[src/rtl/gates4a_sweep_pkg.sv]
// Shared constants, state encodings and helpers for the gates4a sweep sequencer.
package gates4a_sweep_pkg;

  // Number of input patterns, pattern width and gate output width
  localparam int unsigned NPAT = 16;
  localparam int unsigned AW   = 4;
  localparam int unsigned YW   = 6;
  localparam int unsigned PW   = 8;

  // FSM encodings kept as plain constants for compatibility with older tools
  localparam logic [1:0] StIdle = 2'd0;
  localparam logic [1:0] StRun  = 2'd1;
  localparam logic [1:0] StDone = 2'd2;

  // Dwell counter width: ceil(log2(dwell)), never less than one bit
  function automatic int unsigned ctr_width(input int unsigned dwell);
    return (dwell > 1) ? $clog2(dwell) : 1;
  endfunction

endpackage

[src/rtl/gates4a_sweep_if.sv]
// Control, pattern and result-store signals between the sweep sequencer and its users.
interface gates4a_sweep_if;
  import gates4a_sweep_pkg::*;

  logic          start;
  logic          step;
  logic          cont;
  logic [YW-1:0] y;
  logic [AW-1:0] a;
  logic          busy;
  logic          done;
  logic [PW-1:0] passes;
  logic [AW-1:0] rd_addr;
  logic [YW-1:0] rd_data;

  // Master drives control, gate output and read address; slave is the sequencer
  modport master (
    output start, step, cont, y, rd_addr,
    input  a, busy, done, passes, rd_data
  );

  modport slave (
    input  start, step, cont, y, rd_addr,
    output a, busy, done, passes, rd_data
  );

endinterface

[src/rtl/gates4a_dwell_ctr.sv]
// Dwell counter: counts cycles a pattern is held and flags the last one.
module gates4a_dwell_ctr
  import gates4a_sweep_pkg::*;
#(
  parameter int unsigned DWELL = 100
) (
  input  logic clk,
  input  logic clr,
  input  logic en,
  input  logic load0,
  output logic last
);

  localparam int unsigned   CW      = ctr_width(DWELL);
  localparam logic [CW-1:0] LastVal = CW'(DWELL - 1);

  logic [CW-1:0] cnt_q, cnt_d;

  // With DWELL=1 LastVal is 0, so the counter never leaves 0 and every enabled cycle is last
  assign last = en && (cnt_q == LastVal);

  // Next count: clear on load or wrap, otherwise advance while enabled
  always_comb begin
    cnt_d = cnt_q;
    if (load0) begin
      cnt_d = '0;
    end else if (en) begin
      cnt_d = last ? '0 : cnt_q + 1'b1;
    end
  end

  // Counter register with synchronous clear
  always_ff @(posedge clk) begin
    if (clr) begin
      cnt_q <= '0;
    end else begin
      cnt_q <= cnt_d;
    end
  end

endmodule

[src/rtl/gates4a_sweep.sv]
// Stimulus sequencer and result capture for the gates4a reduction-gate block.
// Steps a through all patterns, holds each for DWELL cycles and stores y on the last one.
module gates4a_sweep
  import gates4a_sweep_pkg::*;
#(
  parameter int unsigned DWELL = 100
) (
  input logic            clk,
  input logic            clr,
  gates4a_sweep_if.slave bus
);

  localparam logic [AW-1:0] LastPat = AW'(NPAT - 1);
  localparam logic [PW-1:0] PassMax = '1;

  logic [1:0]    state_q, state_d;
  logic [AW-1:0] a_q, a_d;
  logic          cont_q, cont_d;
  logic [PW-1:0] passes_q, passes_d;
  logic [YW-1:0] mem_q [NPAT];
  logic [YW-1:0] rd_data_q;

  logic run;
  logic start_go;
  logic step_go;
  logic last;
  logic wr_en;

  assign run      = (state_q == StRun);
  assign start_go = bus.start && !run;
  // start has priority over step in the same cycle
  assign step_go  = bus.step && !run && !bus.start;

  gates4a_dwell_ctr #(
    .DWELL(DWELL)
  ) u_dwell (
    .clk  (clk),
    .clr  (clr),
    .en   (run),
    .load0(start_go),
    .last (last)
  );

  // Next-state: sweep start, manual step, or end-of-dwell advance
  always_comb begin
    state_d  = state_q;
    a_d      = a_q;
    cont_d   = cont_q;
    passes_d = passes_q;
    wr_en    = 1'b0;
    if (start_go) begin
      state_d = StRun;
      a_d     = '0;
      cont_d  = bus.cont;
    end else if (step_go) begin
      wr_en = 1'b1;
      a_d   = a_q + 1'b1;
    end else if (run && last) begin
      wr_en = 1'b1;
      if (a_q != LastPat) begin
        a_d = a_q + 1'b1;
      end else begin
        passes_d = (passes_q == PassMax) ? passes_q : passes_q + 1'b1;
        if (cont_q) begin
          a_d = '0;
        end else begin
          state_d = StDone;
        end
      end
    end
  end

  // Control registers
  always_ff @(posedge clk) begin
    if (clr) begin
      state_q  <= StIdle;
      a_q      <= '0;
      cont_q   <= 1'b0;
      passes_q <= '0;
    end else begin
      state_q  <= state_d;
      a_q      <= a_d;
      cont_q   <= cont_d;
      passes_q <= passes_d;
    end
  end

  // Result store and registered read port; a same-cycle read sees the old entry
  always_ff @(posedge clk) begin
    if (clr) begin
      for (int i = 0; i < NPAT; i++) begin
        mem_q[i] <= '0;
      end
      rd_data_q <= '0;
    end else begin
      if (wr_en) begin
        mem_q[a_q] <= bus.y;
      end
      rd_data_q <= mem_q[bus.rd_addr];
    end
  end

  assign bus.a       = a_q;
  assign bus.busy    = run;
  assign bus.done    = (state_q == StDone);
  assign bus.passes  = passes_q;
  assign bus.rd_data = rd_data_q;

endmodule

[src/flat_wrapper.sv]
// flat-port wrapper written by rule: the top's interface ports become plain ports
module gates4a_sweep_flat import gates4a_sweep_pkg::*;
#(
  parameter int unsigned DWELL = 100
)
  (clk, clr, bus_start, bus_step, bus_cont, bus_y, bus_rd_addr, bus_a, bus_busy, bus_done, bus_passes, bus_rd_data);
  gates4a_sweep_if bus_i ();
  input logic clk;
  input logic clr;
  input wire logic [$bits(bus_i.start)-1:0] bus_start;
  input wire logic [$bits(bus_i.step)-1:0] bus_step;
  input wire logic [$bits(bus_i.cont)-1:0] bus_cont;
  input wire logic [$bits(bus_i.y)-1:0] bus_y;
  input wire logic [$bits(bus_i.rd_addr)-1:0] bus_rd_addr;
  output wire logic [$bits(bus_i.a)-1:0] bus_a;
  output wire logic [$bits(bus_i.busy)-1:0] bus_busy;
  output wire logic [$bits(bus_i.done)-1:0] bus_done;
  output wire logic [$bits(bus_i.passes)-1:0] bus_passes;
  output wire logic [$bits(bus_i.rd_data)-1:0] bus_rd_data;
  assign bus_i.start = bus_start;
  assign bus_i.step = bus_step;
  assign bus_i.cont = bus_cont;
  assign bus_i.y = bus_y;
  assign bus_i.rd_addr = bus_rd_addr;
  assign bus_a = bus_i.a;
  assign bus_busy = bus_i.busy;
  assign bus_done = bus_i.done;
  assign bus_passes = bus_i.passes;
  assign bus_rd_data = bus_i.rd_data;
  gates4a_sweep #(.DWELL(DWELL)) u_core (.clk(clk), .clr(clr), .bus(bus_i));
endmodule
[config.mk]
export PLATFORM = ihp-sg13g2
export DESIGN_NAME = gates4a_sweep_flat
export DESIGN_NICKNAME = d
export VERILOG_FILES = /design/src/rtl/gates4a_sweep_pkg.sv /design/src/rtl/gates4a_sweep_if.sv /design/src/rtl/gates4a_dwell_ctr.sv /design/src/rtl/gates4a_sweep.sv /design/src/flat_wrapper.sv
export SDC_FILE = /design/constraint.sdc
export NUM_CORES = 1
export LEC_CHECK = 0
export ABC_AREA = 1
export BUFFER_PORTS_ARGS = -buffer_cell sg13g2_buf_4
export CORE_UTILIZATION = 40
export CTS_CLUSTER_DIAMETER = 80
export DETAILED_ROUTE_END_ITERATION = 10
export GPL_TIMING_DRIVEN = 0
export PLACE_DENSITY = 0.6
export SETUP_SLACK_MARGIN = 0.02
export SLEW_MARGIN = 20
export SYNTH_ARGS = -nofsm -noshare
export SYNTH_HDL_FRONTEND = slang
export SYNTH_SLANG_ARGS = --single-unit
[constraint.sdc]
create_clock -name clk -period 2.4 [get_ports clk]
set_input_delay 0.12 -clock clk [delete_from_list [all_inputs] [get_ports clk]]
set_output_delay 0.12 -clock clk [all_outputs]
set_load 0.005 [all_outputs]
# Yosys cells after proc, flatten, opt, wreduce, memory -nomap -nowiden
# Memory sizes are Yosys's and may differ from the RTL's. A register that Yosys moved wholly into a read port is not among the register bits.
# Cells that the tools add are included.
# totals
regBits	22
latchBits	0
ram_bits	96
romBits	0
out_inout_bits	20
word_cells	60
mem_count	1
# memory_table
name	words	width	rd	rd_ports_with_merged_regs	wr	line_no	text
u_core.mem_q	16	6	1	1	16	gates4a_sweep.sv:20	logic [YW-1:0] mem_q [NPAT];
# op_classes
n_addsub	3
n_mul	0
div_mod_pow	0
n_lt_le_gt_ge	0
n_eq_ne	8
shifts	0
n_mux	21
bitwise_logic	5
n_reduce_logical	16
# ops
operator	n
$mux 4	5
$mux 1	14
$add 8x1->8 const B	1
$eq 8x8->1 const B	1
$reduce_and 4->1	2
$add 7x1->7 const B	1
$eq 7x7->1 const B	1
$mux 7	1
$mux 6	1
$reduce_or 6->1	1
$logic_and 1x1->1	5
$not 1->1	5
$reduce_and 5->1	1
$add 4x1->4 const B	1
$ne 2x1->1 const B	2
$ne 4x4->1 const B	1
$reduce_bool 2->1	2
$reduce_bool 3->1	1
$eq 2x1->1 const B	1
$eq 2x2->1 const B	1
$logic_not 1->1	2
$ne 2x2->1 const B	1
$reduce_and 2->1	1
$reduce_or 2->1	1

# Depth between registers and ports, before layout
# Gate-level depths: netlist of the first run.
# logic_depth
word_depth	11
mapped_depth	11
depth_no_buf	9

# Cells and area by module
# A second synthesis of the first run with hierarchy kept.
# hier_totals
cells_unflattened	845
area_unflattened_um2	11956.9
# modules_own_cells
module	n_inst	cells_per_inst	area_per_inst_um2
gates4a_sweep	1	799	11276.5
gates4a_dwell_ctr	1	46	680.4

# Least setup slack after synthesis of the first run
# OpenSTA, ideal clock, no wires.
# synth_path
path_type	reg2reg
from	register u_core.state_q[1]
to	memory u_core.mem_q[1][1]
setup_time_ps	117
arrival_time_ps	1020
setup_slack_ps	1263
stages_incl_launch_ff	12
path_buffers	3
period_less_slack_ps	1137
path_cell_list	dfrbpq_1 inv_4 nand2_2 nor2_2 nand2_2 nand2_2 buf_8 buf_16 nand4_1 buf_4 nand2b_1 nand2_1
# synth_lines
item	line_no	text
start, declared	gates4a_sweep.sv:16	logic [1:0] state_q, state_d;
start signal, assigned	gates4a_sweep.sv:76	state_q <= StIdle;
start signal, assigned	gates4a_sweep.sv:81	state_q <= state_d;
end, declared	gates4a_sweep.sv:20	

==> results.toml, run 1 <==
[sta]
worst_pin_slew_ns = 0.305
hold_slack_ns = 0.0229
slew_violations = 0
layout_setup_ws_ns = 0.686
finalSetupTns_ns = 0
fanout_violations = 1
fmax_mhz = 583
relSlewSlack_pct = 87.8
finalCriticalPeriod_ns = 1.71
finalHoldViolCount = 0
setup_violations = 0
fin_crit_sh_pct = 71.4
rsz0062_at_grt = "no"
skew_ns = 0.00990

[worst_hold_path]
hold_class = "primary input to flop"

[synthesis]
synth-xor-area-share_pct = 0.730
synth-seq-cells = 124
synth_area_mm2 = 0.0119
synth_comb_area_leader = "simple AND/OR/NAND/NOR gates"
synthTopCellsByCount = "151 x nand2_1, 151 x nand3_1, 124 x dfrbpq_1"
synth-compound-area-share_pct = 6.39
yosys-mux-area-fraction_pct = 0
yosysTopAreaCell = "dfrbpq_1"
yosys.area.top_type_share_pct = 50.9
ys.flop_type = "dfrbpq_1"
yosysWarnings = 1
ys_seq_area_share_pct = 50.9
synth_area_leaders = "dfrbpq_1 51%, nand3_1 11%, nand2_1 9.2%"
netlist_instances = 814
synth-simple-area-share_pct = 35.0
syn_avg_cell_area_um2 = 14.7
ys_types = 26

[cells_and_area]
ff_latch_area_mm2 = 0.00607
drive_gt1_share_pct = 9.33
area_growth_syn_to_layout_pct = 27.0
final_cell_count_no_fill = 1072
multi_input_area_mm2 = 0.00502
fillers = 1729
fin_area_mm2 = 0.0152
num-nets-final = 1085
fin_util_pct = 51.7
diodes = 0

[grt]
grt_overflow_total = 0
first_global_vias = 6101
grt_max_degree = 17
antenna_found_initial = 0
grt_first_pass_wirelength_um = 42200
grt_usage_pct = 8.89

[cts]
numClockSinks = 124
numCtsBuffers = 49
clk-insertion-delay-late_ns = 0.38
cts_setup_buffers = 0
cts.reportedPaths.clkPinSlew_ns = 0.03
root_buffer = "buf_8"
cts_tree = "built"
htree_levels = 5
clock_path_buffers = 3

[drt]
antenna_left = 0
first_iter_violations = 313
viasPerCell = 5.50
first_pass_iters = 7
drt-wirelength-per-cell_um = 25.7
wl_um = 27500
vias = 5899
drc = 0

[status]
status = "finished, violations left"
violations = "fanout limit"

[worst_setup_path]
crit_chain = "nand2_2, nor2_2, nand2_2, nand2_2, buf_8, buf_16, buf_1, nand4_1, buf_4, buf_1, nand2b_1, nand2_1"
crit_slowest_cell = "nand4_1"
cp-end-kind = "flop"
crit_type = "flop to flop"
crit_family = "simple AND/OR/NAND/NOR gates"
cpPeakStageDelay_ns = 0.24
path_common_cell = "nand2_2"
crit_arrival_ns = 1.96
cp_num_buf_inv = 5
cp.required_ns = 2.65
startpoint_type = "flop"
cp_max_fo = 8

[placement]
pre_cts_slack_ns = 0.549
place_inst = 1017
port_buffers = 26
placed_cell_area_mm2 = 0.0136
place_hpwl_um = 21200
gp_congestion = 0.478

[floorplan]
dieArea_mm2 = 0.0431
dieHeight_um = 208
row_count = 45
nWellTaps = 0
core_mm2 = 0.0293
die_w_um = 208
start_util_pct = 40.7
boundaryPins = 35

[power_and_ir_drop]
p_leak_nw = 961
power_per_cell_area_mw_per_mm2 = 386
totalPowerFinal_mw = 5.84
ir_worst_vdd_v = 0.00888

[run]
maxCapViolCount = 0
layout make-up:
| cell class | count | share of cell area [%] |
|---|---|---|
| plain buffers | 61 | 3.71 |
| inverters | 48 | 1.76 |
| tie cells | 124 | 5.94 |
| clock buffers | 49 | 9.93 |
| clock inverters | 4 | 0.144 |
| multi-input cells | 580 | 33.1 |
| repair buffers | 82 | 5.29 |
| flip-flops and latches | 124 | 40.1 |
repair_timing:
action                                 CTS  global route
gates resized for setup                  0             0
endpoints found under the hold margin    2             0
hold buffers                             2             0
final timing paths:
path / startpoint / end / slack [ns] / cells after the start
worst min register to register: u_core.mem_q[10][2] / u_core.mem_q[10][2] / 0.29 / 2
worst max-delay path: u_core.state_q[0] / u_core.mem_q[0][3] / 0.69 / 12
worst min-delay path: bus_start / u_core.cont_q / 0.02 / 3
worst max register to register: u_core.state_q[0] / u_core.mem_q[0][3] / 0.69 / 12
logic make-up (layout without fill, tap and decap cells):
logic type                Yosys count  count (layout)
DFF                               124             124
AOI/OAI and AO/OA                  84              84
xor gates and xnor gates            6               6
and+or+nand+nor                   490             490
other                               1             124
buffers and inverters             109             244
power by group:
| group | internal, mW | switching (mW) |
|---|---|---|
| sequential | 2.82 | 0.00524 |
| clock | 1.98 | 0.799 |
| combinational | 0.0686 | 0.168 |
| total | 4.87 | 0.972 |
flip-flops by register name, summed over array words and instances, names as in the netlist:
name                  flops
u_core.bus.rd_data        6
u_core.u_dwell.cnt_q      7
u_core.state_q            2
u_core.mem_q             96
u_core.bus.passes         8
u_core.cont_q             1
u_core.bus.a              4
worst reg2reg max path, stage by stage (launching register included):
cell and delay, ns:
dfrbpq_1 0.20, nand2_2 0.12, nor2_2 0.13, nand2_2 0.09, nand2_2 0.05, buf_8 0.08
buf_16 0.06, buf_1 0.16, nand4_1 0.24, buf_4 0.15, buf_1 0.16, nand2b_1 0.12
nand2_1 0.04
cell usage in the layout (no fill, tap or decap), drive strengths merged, types with 2 or more instances in the layout:
| cell type | instances |
|---|---|
| nor2 | 34 |
| buf | 190 |
| a21oi | 43 |
| dfrbpq | 124 |
| nor3 | 11 |
| inv | 52 |
| nand2b | 116 |
| nand3 | 151 |
| nand2 | 155 |
| nand3b | 2 |
| o21ai | 41 |
| nor2b | 2 |
| xnor2 | 5 |
| dlygate4sd3 | 2 |
| tiehi | 124 |
| nand4 | 16 |
| and2 | 2 |
metal layers:
| layer | GRT usage (%) | up-vias | wire [um] | part of all wire (%) |
|---|---|---|---|---|
| Metal3 | 15.4 | 149 | 13200 | 48 |
| Metal5 | 0 | - | 23 | 0.084 |
| Metal1 | - | 3168 | - | - |
| Metal2 | 20.4 | 2578 | 13100 | 47 |
| Metal4 | 0.175 | 4 | 1230 | 4.5 |
Power figures use the tool's default switching activity.
==> run 2, diff against run 1 <==
--- a/config.mk
+++ b/config.mk
@@ -11,7 +11,7 @@
 export CTS_CLUSTER_DIAMETER = 80
 export DETAILED_ROUTE_END_ITERATION = 10
 export GPL_TIMING_DRIVEN = 0
-export PLACE_DENSITY = 0.6
+export PLACE_DENSITY = 0.63
 export SETUP_SLACK_MARGIN = 0.02
 export SLEW_MARGIN = 20
 export SYNTH_ARGS = -nofsm -noshare
==> constraint.sdc (replaced) <==
create_clock -name clk -period 1.5 [get_ports clk]
set_input_delay 0.075 -clock clk [delete_from_list [all_inputs] [get_ports clk]]
set_output_delay 0.075 -clock clk [all_outputs]
set_load 0.005 [all_outputs]
==> run 2 against run 1 <==
Clock skew fell by 0.0023 ns. First-iteration DRC count rose by 16%. Highest routed layer unchanged. Critical endpoint is now u_core.mem_q[9][4]. Non-clock buffer count increased by 38. Largest power group unchanged. Routed wire length up 1.6%. The run still ends with fanout limit unresolved. Total power increased by 60%. Combinational power increased by 65%. Fmax is 23% higher. Critical path depth grew 1.
==> results.toml, run 2 (synthesis results as in run 1) <==
[status]
status = "finished, violations left"
violations = "fanout limit"

[sta]
slew_violations = 0
rsz0062_at_grt = "no"
hold_slack_ns = 0.0113
skew_ns = 0.00759
setup_violations = 0
fanout_violations = 1
worst_pin_slew_ns = 0.290
finalCriticalPeriod_ns = 1.40
fmax_mhz = 717
finalHoldViolCount = 0
fin_crit_sh_pct = 93.0
relSlewSlack_pct = 88.4

[cells_and_area]
area_growth_syn_to_layout_pct = 30.6
final_common_cell = "nand3_1"
num-nets-final = 1123
drive_gt1_share_pct = 11.5
fin_util_pct = 53.2
final_cell_mix = "151 x nand3_1, 150 x nand2_1, 124 x tiehi"
regMostFlops = "u_core.mem_q"
largest_reg_flops = 96
diodes = 0

[drt]
wl_um = 28000
viasPerCell = 5.53
first_iter_violations = 363
drc = 0
first_pass_iters = 4
drt-wirelength-per-cell_um = 25.2
vias = 6136
antenna_left = 0

[grt]
grt_max_degree = 17
grt_usage_pct = 8.91
first_global_vias = 6338
grt_util_metal4_pct = 0.514
grt_util_metal2_pct = 19.8
use_metal3_pct = 15.8
grt_overflow_total = 0
busiest_layer = "Metal2"
antenna_found_initial = 0
grt_first_pass_wirelength_um = 42600

[power_and_ir_drop]
p_leak_nw = 939
totalPowerFinal_mw = 9.34
ir_worst_vdd_v = 0.0192
power_per_cell_area_mw_per_mm2 = 600

[floorplan]
die_w_um = 208
core_mm2 = 0.0293
start_util_pct = 40.7
boundaryPins = 35
dieArea_mm2 = 0.0431
dieHeight_um = 208
nWellTaps = 0
row_count = 45

[cts]
cts_tree = "built"
numCtsBuffers = 49
cts.reportedPaths.clkPinSlew_ns = 0.02
numClockSinks = 124
clock_path_buffers = 3
root_buffer = "buf_8"
clk-insertion-delay-late_ns = 0.37
htree_levels = 5

[worst_setup_path]
cp_max_fo = 8
r2r_setup_slack_ns = 0.10
cp-end-kind = "flop"
crit_arrival_ns = 1.65
cp.required_ns = 1.75
crit_type = "flop to flop"
startpoint_type = "flop"

[run]
maxCapViolCount = 0

[placement]
place_hpwl_um = 20900
port_buffers = 26
gp_congestion = 0.489

[worst_hold_path]
hold_class = "primary input to flop"
==> run 2: changes by cell type in the layout (fill, tap and decap cells not counted) <==
cell and change:
dfrbpq_1 -2, nand2_1 -1, buf_4 +11, nand2_2 +1, nor2_2 +2, nor2_1 -2
buf_2 +12, dfrbpq_2 +2, buf_1 +11, dlygate4sd3_1 +4
==> run 2: final cells by class <==
type	instances	area, um2
multi-input combinational	580	5030
sequential	124	6080
clock inverter	4	21.8
fill	1721	13700
tie	124	900
inverter	48	267
timing repair buffer	120	1220
clock buffer	49	1500
buffer	61	562
==> run 2: layer usage <==
layer   routed length [um]  share of wire (%)
Metal3               13400                 48
Metal2               13000                 47
Metal5                  45               0.16
Metal4                1510                5.4
==> run 2: final timing paths <==
kind | from | end | cells past startpoint
worst max register to register | u_core.u_dwell.cnt_q[2] | u_core.mem_q[9][4] | 13
worst min-delay path | bus_y[0] | u_core.mem_q[13][0] | 3
worst max-delay path | u_core.u_dwell.cnt_q[2] | u_core.mem_q[9][4] | 13
worst min register to register | u_core.mem_q[4][4] | u_core.mem_q[4][4] | 2
==> run 2: critical path, stage by stage (launching register included) <==
cell,delay [ns]
dfrbpq_1,0.18
inv_1,0.05
nand2_1,0.06
nor2_2,0.07
nand2_2,0.06
nand2_2,0.04
buf_8,0.08
buf_2,0.11
nand4_1,0.10
buf_2,0.12
buf_2,0.09
buf_1,0.15
nand2b_1,0.11
nand2_1,0.05
==> run 2: timing repair <==
item                       4_1_cts  5_1_grt
setup endpoints to repair       72       79
setup buffers                   26       10
resized for setup               10       18
pin swaps                        7        3
hold buffers                     6        0
hold endpoints to repair        19        0
==> run 2: power by group <==
group | total (mW) | internal (mW) | switching (mW)
registers | 4.52 | 4.52 | 0.00836
clock network | 4.43 | 3.16 | 1.26
logic | 0.391 | 0.120 | 0.271
==> run 2: stage by stage <==
step	cell area (um2)	setup TNS, ns	worst slack [ns]	instances
detailed placement	13600	-9.91	-0.273	1017
CTS	15400	0	0.0229	1102
finish	15600	0	0.104	1110
floorplan	12800	0	0.363	937
global route	15600	0	0.00945	1110
global placement	13200	-0.0182	-0.0182	963
==> run 3, diff against run 2 <==
--- a/config.mk
+++ b/config.mk
@@ -12,6 +12,7 @@
 export DETAILED_ROUTE_END_ITERATION = 10
 export GPL_TIMING_DRIVEN = 0
 export PLACE_DENSITY = 0.63
+export RECOVER_POWER = 50
 export SETUP_SLACK_MARGIN = 0.02
 export SLEW_MARGIN = 20
 export SYNTH_ARGS = -nofsm -noshare
==> run 3 against run 2 <==
The flow still finishes with violations (fanout limit). Core utilization shrank 0.15 points. Routed wire length barely moved. Clock power is essentially flat. Clock skew about the same. Global-route usage unchanged. Sequential share of layout area rose by 0.11 points. Sequential power is essentially flat. Combinational power shrank 1%. Final cell count stayed put.
==> results.toml, run 3 (synthesis results as in run 1) <==
[sta]
rsz0062_at_grt = "no"
fmax_mhz = 717
hold_slack_ns = 0.00975
finalHoldViolCount = 0
fanout_violations = 1
finalSetupTns_ns = 0
skew_ns = 0.00790
layout_setup_ws_ns = 0.105
slew_violations = 0
fin_crit_sh_pct = 93.0
finalCriticalPeriod_ns = 1.39
worst_pin_slew_ns = 0.299
setup_violations = 0
relSlewSlack_pct = 88.1

[worst_setup_path]
cpPeakStageDelay_ns = 0.18
cp_max_fo = 8
cp-end-kind = "flop"
crit_slowest_cell = "dfrbpq_1"
path_common_cell = "buf_2"
cp.required_ns = 1.75
startpoint_type = "flop"
crit_type = "flop to flop"
crit_arrival_ns = 1.65
crit_chain = "inv_1, nand2_1, nor2_2, nand2_2, nand2_2, buf_8, buf_2, nand4_1, buf_2, buf_2, buf_1, nand2b_1, nand2_1"

[floorplan]
core_mm2 = 0.0293
row_count = 45
start_util_pct = 40.7
dieArea_mm2 = 0.0431
boundaryPins = 35
dieHeight_um = 208
die_w_um = 208
nWellTaps = 0

[grt]
grt_first_pass_wirelength_um = 42600
grt_max_degree = 17
grt_usage_pct = 8.91
antenna_found_initial = 0
grt_overflow_total = 0
first_global_vias = 6338

[cts]
clock_path_buffers = 3
cts_tree = "built"
cts.reportedPaths.clkPinSlew_ns = 0.02
root_buffer = "buf_8"
htree_levels = 5
numCtsBuffers = 49
numClockSinks = 124
clk-insertion-delay-late_ns = 0.37

[power_and_ir_drop]
p_leak_nw = 937
ir_worst_vdd_v = 0.0194
totalPowerFinal_mw = 9.34
power_per_cell_area_mw_per_mm2 = 601

[cells_and_area]
fin_util_pct = 53.0
diodes = 0
final_cell_count_no_fill = 1110
num-nets-final = 1123
fin_area_mm2 = 0.0155
largest_reg_flops = 96
final_cell_mix = "151 x nand2_1, 151 x nand3_1, 124 x tiehi"
area_growth_syn_to_layout_pct = 30.2
drive_gt1_share_pct = 8.83
regMostFlops = "u_core.mem_q"

[status]
status = "finished, violations left"
violations = "fanout limit"

[drt]
vias = 6152
wl_um = 28000
drc = 0
first_iter_violations = 367
viasPerCell = 5.54
antenna_left = 0
drt-wirelength-per-cell_um = 25.2
first_pass_iters = 5

[worst_hold_path]
hold_class = "primary input to flop"

[placement]
placed_cell_area_mm2 = 0.0136
port_buffers = 26
place_inst = 1017
pre_cts_slack_ns = -0.273
gp_congestion = 0.489
place_hpwl_um = 20900

[run]
maxCapViolCount = 0
[run 3: power breakdown]
group | switching, mW | internal (mW)
sequential | 0.00738 | 4.52
combinational | 0.270 | 0.116
clock | 1.27 | 3.16
total | 1.54 | 7.80
[run 3: what timing repair did]
action | 4_1_cts | 5_1_grt
hold buffers | 6 | 0
setup buffers | 26 | 10
pin swaps | 7 | 3
gates resized for setup | 10 | 18
endpoints found under the hold margin | 19 | 0
setup endpoints to repair | 72 | 79
[run 3: path summary, 6_finish.rpt]
path	from	to	slack [ns]	cells after the start
setup / recovery	u_core.u_dwell.cnt_q[2]	u_core.mem_q[9][4]	0.11	13
setup reg to reg	u_core.u_dwell.cnt_q[2]	u_core.mem_q[9][4]	0.11	13
hold reg to reg	u_core.mem_q[4][4]	u_core.mem_q[4][4]	0.29	2
hold / removal	bus_y[0]	u_core.mem_q[13][0]	0.01	3
[run 3: layout make-up]
type	instances	area [um2]
fillers	1725	13800
flip-flops and latches	124	6080
multi-input cells	580	5020
clock buffers	49	1500
repair buffers	120	1200
tie cells	124	900
plain buffers	61	546
inverters	48	267
clock inverters	4	21.8
[run 3: per-layer routing]
layer   track usage, %  vias up  wire length, um
Metal3            15.8      200            13500
Metal4           0.514        0             1450
Metal5               0        -                0
Metal1               -     3235                -
Metal2            19.8     2717            13100
[run 3: worst max-delay path: cells and delay by family (launching register included)]
family / cells / cell delay (ns)
buffers and inverters: 6 / 0.59
and+or+nand+nor: 7 / 0.48
DFF: 1 / 0.18
